`src/rtl/icache_fill.sv`:
```
// rtl/icache_fill.sv - instruction-cache line-fill engine, byte-wide RAM to block write strobe
module icache_fill #(
  parameter int BLK_BYTES = 64,
  parameter int OFF_BITS  = $clog2(BLK_BYTES)
) (
  input  logic                   clk,
  input  logic                   rst_in,
  input  logic                   miss,
  input  logic [31:0]            if_ain,
  input  logic                   flush,
  input  logic [7:0]             ram_din,
  output logic [31:0]            ram_a,
  output logic                   ram_wr,
  output logic                   busy,
  output logic                   fill_en,
  output logic [31:0]            fill_addr,
  output logic [8*BLK_BYTES-1:0] fill_data
);

  typedef enum logic [1:0] {S_IDLE, S_READ, S_DONE} state_t;

  localparam logic [OFF_BITS:0] BLK_CNT  = (OFF_BITS+1)'(BLK_BYTES);
  localparam logic [31:0]       OFF_MASK = 32'(BLK_BYTES - 1);

  state_t                 state_q, state_d;
  logic [31:0]            base_q, base_d;
  logic [31:0]            ram_a_q, ram_a_d;
  logic [OFF_BITS:0]      icnt_q, icnt_d;
  logic [OFF_BITS:0]      rcnt_q, rcnt_d;
  logic                   cap_q, cap_d;
  logic [8*BLK_BYTES-1:0] buf_q, buf_d;
  logic                   busy_q, busy_d;
  logic                   fill_en_q, fill_en_d;
  logic [31:0]            fill_addr_q, fill_addr_d;

  always_ff @(posedge clk) begin
    if (!rst_in) begin
      state_q     <= S_IDLE;
      base_q      <= '0;
      ram_a_q     <= '0;
      icnt_q      <= '0;
      rcnt_q      <= '0;
      cap_q       <= 1'b0;
      buf_q       <= '0;
      busy_q      <= 1'b0;
      fill_en_q   <= 1'b0;
      fill_addr_q <= '0;
    end else begin
      state_q     <= state_d;
      base_q      <= base_d;
      ram_a_q     <= ram_a_d;
      icnt_q      <= icnt_d;
      rcnt_q      <= rcnt_d;
      cap_q       <= cap_d;
      buf_q       <= buf_d;
      busy_q      <= busy_d;
      fill_en_q   <= fill_en_d;
      fill_addr_q <= fill_addr_d;
    end
  end

  always_comb begin
    state_d     = state_q;
    base_d      = base_q;
    ram_a_d     = ram_a_q;
    icnt_d      = icnt_q;
    rcnt_d      = rcnt_q;
    cap_d       = cap_q;
    buf_d       = buf_q;
    busy_d      = 1'b0;
    fill_en_d   = 1'b0;
    fill_addr_d = fill_addr_q;
    case (state_q)
      S_IDLE: begin
        if (miss && !flush) begin
          base_d  = if_ain & ~OFF_MASK;
          ram_a_d = if_ain & ~OFF_MASK;
          icnt_d  = (OFF_BITS+1)'(1);
          rcnt_d  = '0;
          cap_d   = 1'b0;
          busy_d  = 1'b1;
          state_d = S_READ;
        end
      end
      S_READ: begin
        busy_d = 1'b1;
        if (icnt_q < BLK_CNT) begin
          ram_a_d = base_q + 32'(icnt_q);
          icnt_d  = icnt_q + 1'b1;
        end
        // RAM data lags the address by a cycle, so capture starts one cycle after entry
        cap_d = 1'b1;
        if (cap_q) begin
          buf_d[8*rcnt_q[OFF_BITS-1:0] +: 8] = ram_din;
          rcnt_d = rcnt_q + 1'b1;
        end
        if (flush) begin
          busy_d  = 1'b0;
          state_d = S_IDLE;
        end else if (cap_q && rcnt_q == BLK_CNT - 1'b1) begin
          fill_en_d   = 1'b1;
          fill_addr_d = base_q;
          state_d     = S_DONE;
        end
      end
      S_DONE: begin
        state_d = S_IDLE;
      end
      default: begin
        state_d = S_IDLE;
      end
    endcase
  end

  assign ram_a     = ram_a_q;
  assign ram_wr    = 1'b0;
  assign busy      = busy_q;
  assign fill_en   = fill_en_q;
  assign fill_addr = fill_addr_q;
  assign fill_data = buf_q;

endmodule
```
`config.mk`:
```
export PLATFORM = ihp-sg13g2
export DESIGN_NAME = icache_fill
export DESIGN_NICKNAME = d
export VERILOG_FILES = /design/src/rtl/icache_fill.sv
export SDC_FILE = /design/constraint.sdc
export NUM_CORES = 1
export LEC_CHECK = 0
export ABC_AREA = 1
export BUFFER_PORTS_ARGS = -buffer_cell sg13g2_buf_4
export CAP_MARGIN = 20
export CORE_ASPECT_RATIO = 0.8
export CORE_MARGIN = 20
export CORE_UTILIZATION = 45
export DETAILED_ROUTE_END_ITERATION = 12
export GPL_ROUTABILITY_DRIVEN = 0
export PLACE_DENSITY = 0.69
export SLEW_MARGIN = 25
export SYNTH_ARGS = -nofsm -noshare
export SYNTH_HDL_FRONTEND = slang
export SYNTH_SLANG_ARGS = --single-unit
```
`constraint.sdc`:
```
create_clock -name clk -period 1.96 [get_ports clk]
set_input_delay 0.49 -clock clk [delete_from_list [all_inputs] [get_ports clk]]
set_output_delay 0.49 -clock clk [all_outputs]
set_load 0.1 [all_outputs]
```
==> reports/summary.txt, run 1 <==
Synth Instances = 2,848
fmax = 517 MHz
sequential share of the synthesized area = 61.7%
count of final max-slew check failures = 0
crit-path max FO = 4
clk sinks = 615
# Taps = 0
Cell Area, Synth = 48,800 um2
Most used DFF post-synth = dfrbpq_1
ANT cells = 0
worst slack at placement = -0.0189 ns
root buffer cell = buf_16
Final setup viols = 0
total global-route track usage = 12.9%
Die H = 335 um
XOR/XNOR share of the synthesized area = 0.268%
core area = 107,000 um2
TritonCTS clock tree = built
Clock Path Buffers = 3
Critical Path RT = 2.17 ns
vias per inst = 5.57
initial antenna violation count = 0
Initial Utilization = 45.6%
fin area = 68,100 um2
Syn Area/Cell = 17.1 um2
vias in the first global route = 23,848
Area contributors post-synth = dfrbpq_1, a21oi_1, o21ai_1
multiplexer area fraction after synthesis = 0%
Final Hold Violating Endpoints = 0
simple-gate share of the synthesized area = 6.84%
CP endpoint kind = register
total power = 0.0292 W
post-route minimum period = 1.93 ns
Fin Clk Skew = 0.00623 ns
Netlist cell types = 31
total number of vias = 24,219
Die Wd = 408 um
nets = 4,388
LEAKAGE = 2920 nW
total CTS buffers = 94
Pre-Repair DR Iteration Count = 5
Post-Place Cell Area = 63,100 um2
RSZ-0062 raised after global routing = true
Routed WL per cell = 32.1 um
largest area contributor in the netlist = dfrbpq_1
final cell count without fillers = 4,346
# IOs = 623
Least-Margin Pin Slew = 0.359 ns
share of the synthesized area in the top cell type = 61.7%
PnR worst setup slack = 0.0275 ns
1st-iter DRT viols = 1,490
Post-Place Cells = 4,207
CP Data Arrival Time = 2.15 ns
worst skew pair latency = 0.34 ns
cell row count = 77
first-pass GRT wire length = 195,000 um
Power Dens Cells = 429 nW/um2
Ys Warns = 1
max-fanout violation count = 1
drt total wl = 139,000 um
area of the multi-input gates = 14,400 um2
register area = 30,100 um2
FF-to-FF setup slack = 0.03 ns
ANT nets after route = 0
worst min path class = reg2reg
Commonest cells post-synth = a21oi_1, dfrbpq_1, o21ai_1, inv_1, nor2_1
fillers = 5,381
Area growth, synth to finish = 39.6%
VDD IR max = 0.00770 V
number of max-cap violations = 0
Max-slew headroom = 85.7%
pin count of the biggest net entering global routing = 17
number of buffers added on ports = 609
Overflow after GRT = 0
violated checks = max-fanout violations
Seq cells post-synth = 615
CTS H-tree lvls = 4
final core utilization = 63.6%
status = complete, but fails checks
DIE AREA = 137,000 um2
crit share post-route = 98.6%
share of layout cells above drive strength 1 = 21.4%
compound-cell area share of the yosys netlist = 22.1%
largest family of logic cells by synthesized area = compound AO/OA/AOI/OAI gates
clk slew on worst S/H paths = 0.02 ns
CP Class = reg2reg
DRC violations left = 0
CP Launch Type = register
DP HPWL = 114,000 um
==> registers in the layout, indices dropped and copies added (netlist names) <==
register and count:
base_q 26, busy 1, fill_addr 26, ram_a 32, rcnt_q 7, icnt_q 7, fill_en 1, cap_q 1
fill_data 512, state_q 2
==> layout make-up <==
type	instances	share of cell area [%]
repair buffers	1041	18.6
tie cells	622	6.63
inverters	358	2.96
clock buffers	97	6.46
flip-flops and latches	615	44.2
multi-input cells	1612	21.1
clock inverters	1	0.00799
==> cells in the final DEF, fill, tap and decap left out, types with 6 or more instances in the layout <==
master    count
buf_4       629
a21oi_1     615
tiehi       615
dfrbpq_1    614
o21ai_1     549
inv_1       326
buf_1       315
nor2_1      146
nand2_1     133
buf_16       97
buf_2        73
nor2_2       51
inv_2        31
nand3_1      26
nor3_1       24
buf_8        24
nand2_2      13
a22oi_1      11
xnor2_1       7
tielo         7
nor4_1        6
nor3_2        6
==> through the flow <==
step | TNS [ns] | hold slack [ns]
6_report | 0 | 0.284
5_1_grt | -0.275 | 0.234
4_1_cts | 0 | 0.266
3_5_place_dp | -0.0923 | 0.280
3_3_place_gp | -0.00420 | 0.278
2_1_floorplan | 0 | 0.275
==> timing repair <==
item,CTS,global route
resized for setup,1,96
hold buffers,0,0
setup buffers,0,41
pin swaps,0,19
endpoints found under the setup margin,3,391
==> cell families (layout without fill, tap and decap cells) <==
group,Yosys count,after routing
compound gates,1183,1183
buf+inv,619,1497
flops,615,615
simple gates,420,420
xor+xnor,9,9
other cells,2,622
==> report_power, final <==
group / switching [W] / internal (W) / total, W
clock: 0.00377 / 0.00719 / 0.0110
combinational: 0.000829 / 0.000259 / 0.00109
sequential: 0.0000553 / 0.0171 / 0.0172
total: 0.00466 / 0.0246 / 0.0292
==> worst max-delay path: stages, from the launching register on <==
cell      delay, ns
dfrbpq_2       0.19
nand2_2        0.07
nor3_2         0.11
nand4_1        0.17
nor3_2         0.16
nand4_1        0.12
buf_4          0.11
nor3_2         0.15
nand4_1        0.18
nor3_2         0.16
buf_8          0.11
nand2_2        0.05
nand2_2        0.04
nand3_1        0.09
nand2_2        0.05
a21oi_2        0.05
==> final timing paths <==
path | from | end | depth (start not counted)
setup reg to reg | icnt_q[6]$_SDFFE_PN0P_ | ram_a[30]$_SDFFE_PN0P_ | 15
setup / recovery | icnt_q[6]$_SDFFE_PN0P_ | ram_a[30]$_SDFFE_PN0P_ | 15
hold reg to reg | fill_data[390]$_SDFFE_PN0P_ | fill_data[390]$_SDFFE_PN0P_ | 2
hold / removal | fill_data[390]$_SDFFE_PN0P_ | fill_data[390]$_SDFFE_PN0P_ | 2
==> layer usage <==
layer   GRT usage, %  wire, um  up-vias  share of wire, %
Metal1             -         -    12303                 -
Metal2          31.3     71500    11244                51
Metal3          20.6     61400      668                44
Metal4         0.651      6510        4               4.7
Metal5             0        12        -            0.0086
Note: power is estimated with default switching activity, not from simulation.
==> inputs of run 2 (changes only) <==
--- a/config.mk
+++ b/config.mk
@@ -5,12 +5,13 @@
 export SDC_FILE = /design/constraint.sdc
 export NUM_CORES = 1
 export LEC_CHECK = 0
-export ABC_AREA = 1
+export ABC_AREA = 0
 export BUFFER_PORTS_ARGS = -buffer_cell sg13g2_buf_4
 export CAP_MARGIN = 20
 export CORE_ASPECT_RATIO = 0.8
 export CORE_MARGIN = 20
 export CORE_UTILIZATION = 45
+export CTS_CLUSTER_DIAMETER = 30
 export DETAILED_ROUTE_END_ITERATION = 12
 export GPL_ROUTABILITY_DRIVEN = 0
 export PLACE_DENSITY = 0.69
==> reports/summary.txt, run 2 <==
share of layout cells above drive strength 1 = 22.8% (+1.4 points)
VDD IR max = 0.0133 V (+72%)
total CTS buffers = 215 (+130%)
share of the synthesized area in the top cell type = 60.4% (-1.3 points)
number of buffers added on ports = 609 (unchanged)
Initial Utilization = 45.5% (-0.13 points)
vias per inst = 5.59 (+0.38%)
drt total wl = 139,000 um (about the same)
max reg flops = 512 (unchanged)
CP endpoint kind = register
Cell Area, Synth = 49,900 um2 (+2.2%)
DIE AREA = 139,000 um2 (+2.0%)
CP Class = reg2reg
RSZ-0062 raised after global routing = false
Routed WL per cell = 32.1 um (about the same)
sequential share of the synthesized area = 60.4% (-1.3 points)
worst hold stages = 3 (+1)
post-route minimum period = 1.77 ns (-0.161 ns)
number of max-cap violations = 0 (unchanged)
Area contributors post-synth = dfrbpq_1, o21ai_1, nand3_1
cell row count = 78 (+1.3%)
# hold bufs at CTS = 0 (unchanged)
Synth Instances = 2,724 (-4.4%)
Die H = 338 um (+0.97%)
setup repair bufs after CTS = 0 (unchanged)
crit-path max FO = 8 (+4)
most frequent cell after synthesis = dfrbpq_1
Fin Setup TNS = 0 ns (unchanged)
worst skew pair latency = 0.41 ns (+0.07 ns)
first-pass GRT wire length = 198,000 um (+1.3%)
CP Data Arrival Time = 2.04 ns (-0.11 ns)
DRC violations left = 0 (unchanged)
nets = 4,266 (-2.8%)
clk sinks = 615 (unchanged)
commonest non-fill, non-tap cell in the layout = buf_4
ANT nets after route = 0 (unchanged)
Syn Area/Cell = 18.3 um2 (+6.9%)
CP Launch Type = register
Least-Margin Pin Slew = 0.472 ns (+0.112 ns)
largest area contributor in the netlist = dfrbpq_1
Ys Warns = 1 (unchanged)
total global-route track usage = 12.6% (-0.24 points)
commonest cells after routing, fill and taps aside = buf_4, dfrbpq_1, tiehi, o21ai_1, nand3_1
Commonest cells post-synth = dfrbpq_1, o21ai_1, nand3_1, nand2_1, a21oi_1
Area growth, synth to finish = 47.9%
# Taps = 0 (unchanged)
1st-iter DRT viols = 1,622 (+8.9%)
vias in the first global route = 24,425 (+2.4%)
Overflow after GRT = 0 (unchanged)
Max-slew headroom = 81.2% (-4.5 points)
pin count of the biggest net entering global routing = 17 (unchanged)
crit share post-route = 90.4% (-8.2 points)
core area = 110,000 um2 (+2.5%)
Pre-Repair DR Iteration Count = 5 (unchanged)
Clock Path Buffers = 4 (+1)
Critical Path RT = 2.23 ns (+0.06 ns)
# IOs = 623 (unchanged)
LEAKAGE = 2920 nW (+0.22%)
Final Hold Violating Endpoints = 0 (unchanged)
Netlist cell types = 38 (+23%)
Fin Clk Skew = 0.0208 ns (+0.0146 ns)
final core utilization = 67.3% (+3.6 points)
initial antenna violation count = 0 (unchanged)
max-fanout violation count = 1 (unchanged)
CTS H-tree lvls = 5 (+1)
Final setup viols = 0 (unchanged)
count of final max-slew check failures = 0 (unchanged)
fmax = 565 MHz (+9.1%)
Die Wd = 412 um (+0.99%)
status = complete, but fails checks
TritonCTS clock tree = built
root buffer cell = buf_16
DP HPWL = 109,000 um (-4.2%)
clk slew on worst S/H paths = 0.02 ns (about the same)
worst min path class = in2reg
Most used DFF post-synth = dfrbpq_1
ANT cells = 0 (unchanged)
violated checks = max-fanout violations
r2r worst-path depth = 8 (-7)
total number of vias = 24,322 (+0.43%)
Seq cells post-synth = 615 (unchanged)
Power Dens Cells = 562 nW/um2 (+31%)
-- run 2: cell count changes after synthesis, moves of 55 or more --
cell	before	now
a21oi_1	615	154
nand3_1	26	386
inv_1	338	16
nand2_1	142	360
nor2_1	175	48
nand2b_1	5	123
o21ai_1	549	453
buf_2	66	121
-- run 2: cell type report --
cell class | count | area [um2]
Timing Repair Buffer | 1012 | 12000
Multi-Input combinational cell | 1739 | 15800
Clock inverter | 97 | 651
Clock buffer | 246 | 10600
Sequential cell | 615 | 30100
Tie cell | 622 | 4510
Inverter | 17 | 94.3
Fill cell | 5006 | 35900
-- run 2: repair_timing --
action	in CTS	in global routing
hold endpoints to repair	0	0
gates resized for setup	0	1
endpoints found under the setup margin	0	5
-- run 2: path summary, 6_finish.rpt --
check / startpoint / end / slack (ns)
min: if_ain[9] / base_q[9]$_SDFFE_PN0P_ / 0.26
max: rcnt_q[0]$_SDFFE_PN0P_ / fill_data[37]$_SDFFE_PN0P_ / 0.19
min reg2reg: fill_data[76]$_SDFFE_PN0P_ / fill_data[76]$_SDFFE_PN0P_ / 0.29
max reg2reg: rcnt_q[0]$_SDFFE_PN0P_ / fill_data[37]$_SDFFE_PN0P_ / 0.19
-- run 2: critical path, stage by stage, from the launching register on --
cell and delay (ns):
dfrbpq_1 0.21, buf_1 0.13, nor4_2 0.21, a21oi_2 0.17, buf_1 0.21, nor4_1 0.32, buf_1 0.23, nand2_1 0.09
o21ai_1 0.06
-- run 2: per-layer routing --
metal / part of all wire (%) / GRT usage (%) / wire length, um
Metal2: 53 / 31.8 / 74500
Metal3: 43 / 19.6 / 59400
Metal4: 4.0 / 0.610 / 5520
Metal5: 0 / 0 / 0
-- run 2: cells by family (layout without fill, tap and decap cells) --
kind of cell | count (synthesis) | after routing | share of synthesized area (%)
AOI/OAI and AO/OA | 631 | 631 | 11.6
other | 2 | 622 | 0.0291
and+or+nand+nor | 1062 | 1062 | 18.4
xor gates and xnor gates | 22 | 22 | 0.640
muxes | 24 | 24 | 0.873
buffers and inverters | 368 | 1372 | 7.99
DFF | 615 | 615 | 60.4
-- run 2: per-stage QoR --
| stage | hold slack (ns) | area, um2 | setup slack (ns) | std cells | power, W |
|---|---|---|---|---|---|
| after floorplan | 0.273 | 54400 | 0.642 | 3344 | 0.0178 |
| after detailed placement | 0.282 | 62500 | 0.0431 | 4005 | 0.0180 |
| after CTS | 0.206 | 73700 | 0.210 | 4348 | 0.0415 |
| final | 0.260 | 73800 | 0.189 | 4348 | 0.0415 |
| after global placement | 0.277 | 62500 | 0.138 | 4005 | 0.0180 |
| after global routing | 0.196 | 73800 | 0.0149 | 4348 | 0.0422 |
-- run 2: report_power, final --
group | switching, W | internal, W
logic | 0.000599 | 0.000167
registers | 0.0000370 | 0.0171
clock network | 0.00607 | 0.0175
==> inputs of run 3 (changes only) <==
--- a/config.mk
+++ b/config.mk
@@ -14,6 +14,7 @@
 export CTS_CLUSTER_DIAMETER = 30
 export DETAILED_ROUTE_END_ITERATION = 12
 export GPL_ROUTABILITY_DRIVEN = 0
+export GPL_TIMING_DRIVEN = 0
 export PLACE_DENSITY = 0.69
 export SLEW_MARGIN = 25
 export SYNTH_ARGS = -nofsm -noshare
==> reports/summary.txt, run 3 (synthesis gave the netlist of run 2 again) <==
status = complete, but fails checks
violated checks = max-fanout violations
internal power = 0.0341 W (-1.8%)
Critical Path RT = 2.24 ns (about the same)
Die H = 338 um (unchanged)
clk slew on worst S/H paths = 0.02 ns (about the same)
CP Data Arrival Time = 2.14 ns (+0.10 ns)
P_sw = 0.00663 W (-1.0%)
pin count of the biggest net entering global routing = 17 (unchanged)
root buffer cell = buf_16
CTS H-tree lvls = 5 (unchanged)
Comb power frac = 2.1% (+0.3 points)
Die Wd = 412 um (unchanged)
1st-iter DRT viols = 1,764 (+8.8%)
vias per inst = 5.66 (+1.2%)
core area = 110,000 um2 (unchanged)
drt total wl = 157,000 um (+13%)
Initial Utilization = 45.5% (unchanged)
Least-Margin Pin Slew = 0.502 ns (+0.0307 ns)
commonest cells after routing, fill and taps aside = buf_4, tiehi, dfrbpq_1, o21ai_1, nand3_1
worst skew pair latency = 0.41 ns (about the same)
PnR worst setup slack = 0.0932 ns (-0.0955 ns)
ANT nets after route = 0 (unchanged)
Max-slew headroom = 80.0% (-1.2 points)
Post-Place Cells = 4,165 (+4.0%)
# Taps = 0 (unchanged)
final core utilization = 69.3% (+2.0 points)
DRC violations left = 0 (unchanged)
number of buffers added on ports = 603 (-0.99%)
Clock Path Buffers = 4 (unchanged)
VDD IR max = 0.0247 V (+86%)
commonest non-fill, non-tap cell in the layout = buf_4
share of layout cells above drive strength 1 = 27.1% (+4.3 points)
vias in the first global route = 25,758 (+5.5%)
Final Hold Violating Endpoints = 0 (unchanged)
total CTS buffers = 212 (-1.4%)
cell row count = 78 (unchanged)
worst slack at placement = -0.716 ns (-0.759 ns)
count of final max-slew check failures = 0 (unchanged)
# IOs = 623 (unchanged)
Overflow after GRT = 0 (unchanged)
fin area = 76,000 um2 (+3.0%)
CP Launch Type = register
LEAKAGE = 2810 nW (-3.8%)
ANT cells = 0 (unchanged)
max-fanout violation count = 1 (unchanged)
TritonCTS clock tree = built
crit-path max FO = 8 (unchanged)
number of max-cap violations = 0 (unchanged)
initial antenna violation count = 0 (unchanged)
DP HPWL = 126,000 um (+15%)
max reg flops = 512 (unchanged)
Area growth, synth to finish = 52.3%
total global-route track usage = 14.2% (+1.6 points)
CP Class = reg2reg
Hold Slack = 0.257 ns (-0.00303 ns)
Routed WL per cell = 34.9 um (+8.8%)
nets = 4,437 (+4.0%)
Final setup viols = 0 (unchanged)
first-pass GRT wire length = 219,000 um (+11%)
DIE AREA = 139,000 um2 (unchanged)
final cell count without fillers = 4,506 (+3.6%)
clock share of power = 55.8% (-1.0 points)
worst min path class = in2reg
post-route minimum period = 1.87 ns (+0.0955 ns)
Fin Clk Skew = 0.0216 ns (+0.000752 ns)
fmax = 536 MHz (-5.1%)
total number of vias = 25,498 (+4.8%)
CP endpoint kind = register
Seq pwr share = 42.0% (+0.7 points)
Power Dens Cells = 537 nW/um2 (-4.5%)
# hold bufs at CTS = 0 (unchanged)
Net Sw Frac = 16.3% (+0.11 points)
clk sinks = 615 (unchanged)
Pre-Repair DR Iteration Count = 5 (unchanged)
crit share post-route = 95.2% (+4.9 points)
Post-Place Cell Area = 64,700 um2 (+3.6%)
run 3: through the flow:
stage,setup TNS [ns],total power [W]
6_report,0,0.0408
5_1_grt,-0.00236,0.0415
4_1_cts,0,0.0407
3_5_place_dp,-167.38,0.0181
2_1_floorplan,0,0.0178
3_3_place_gp,-0.147,0.0180
run 3: critical path, cell delays in order, from the launching register on:
cell and delay [ns]:
dfrbpq_1 0.19, buf_8 0.08, buf_8 0.06, buf_1 0.17, nor2b_2 0.20, and2_1 0.11, buf_2 0.17, nand4_1 0.16
buf_2 0.16, buf_4 0.11, buf_1 0.16, nand3_1 0.11, o21ai_1 0.06
run 3: area by class of cell:
| class | instances | area, um2 |
|---|---|---|
| sequential | 615 | 30100 |
| clock inverter | 92 | 582 |
| clock buffer | 235 | 10200 |
| tie | 622 | 4510 |
| multi-input combinational | 1739 | 15800 |
| buffer | 351 | 3900 |
| inverter | 17 | 94.3 |
| timing repair buffer | 835 | 10700 |
| fill | 5007 | 33700 |
run 3: final timing paths:
check / start / end / slack (ns) / cells past startpoint
max: rcnt_q[2]$_SDFFE_PN0P_ / fill_data[319]$_SDFFE_PN0P_ / 0.09 / 12
min: if_ain[25] / base_q[25]$_SDFFE_PN0P_ / 0.26 / 3
max reg2reg: rcnt_q[2]$_SDFFE_PN0P_ / fill_data[319]$_SDFFE_PN0P_ / 0.09 / 12
min reg2reg: fill_data[473]$_SDFFE_PN0P_ / fill_data[473]$_SDFFE_PN0P_ / 0.29 / 2
run 3: repair_timing:
item                       in CTS  in global routing
hold endpoints to repair        0                  0
setup endpoints to repair     338                307
pin swaps                       8                  5
setup buffers                   8                  6
gates resized for setup        32                 57
run 3: power by group through the flow:
stage | Combinational [W] | Sequential, W | Clock (W)
detailed placement | 0.000836 | 0.0173 | 0
finish | 0.000875 | 0.0171 | 0.0228
global route | 0.000953 | 0.0171 | 0.0234
CTS | 0.000844 | 0.0171 | 0.0227
floorplan | 0.000399 | 0.0174 | 0
global placement | 0.000771 | 0.0173 | 0
run 3: routing by layer:
| layer | global-route usage (%) | up-vias | routed length (um) |
|---|---|---|---|
| Metal1 | - | 12591 | - |
| Metal2 | 35.1 | 12121 | 81500 |
| Metal3 | 22.7 | 766 | 69200 |
| Metal4 | 0.567 | 20 | 6440 |
| Metal5 | 0 | - | 114 |
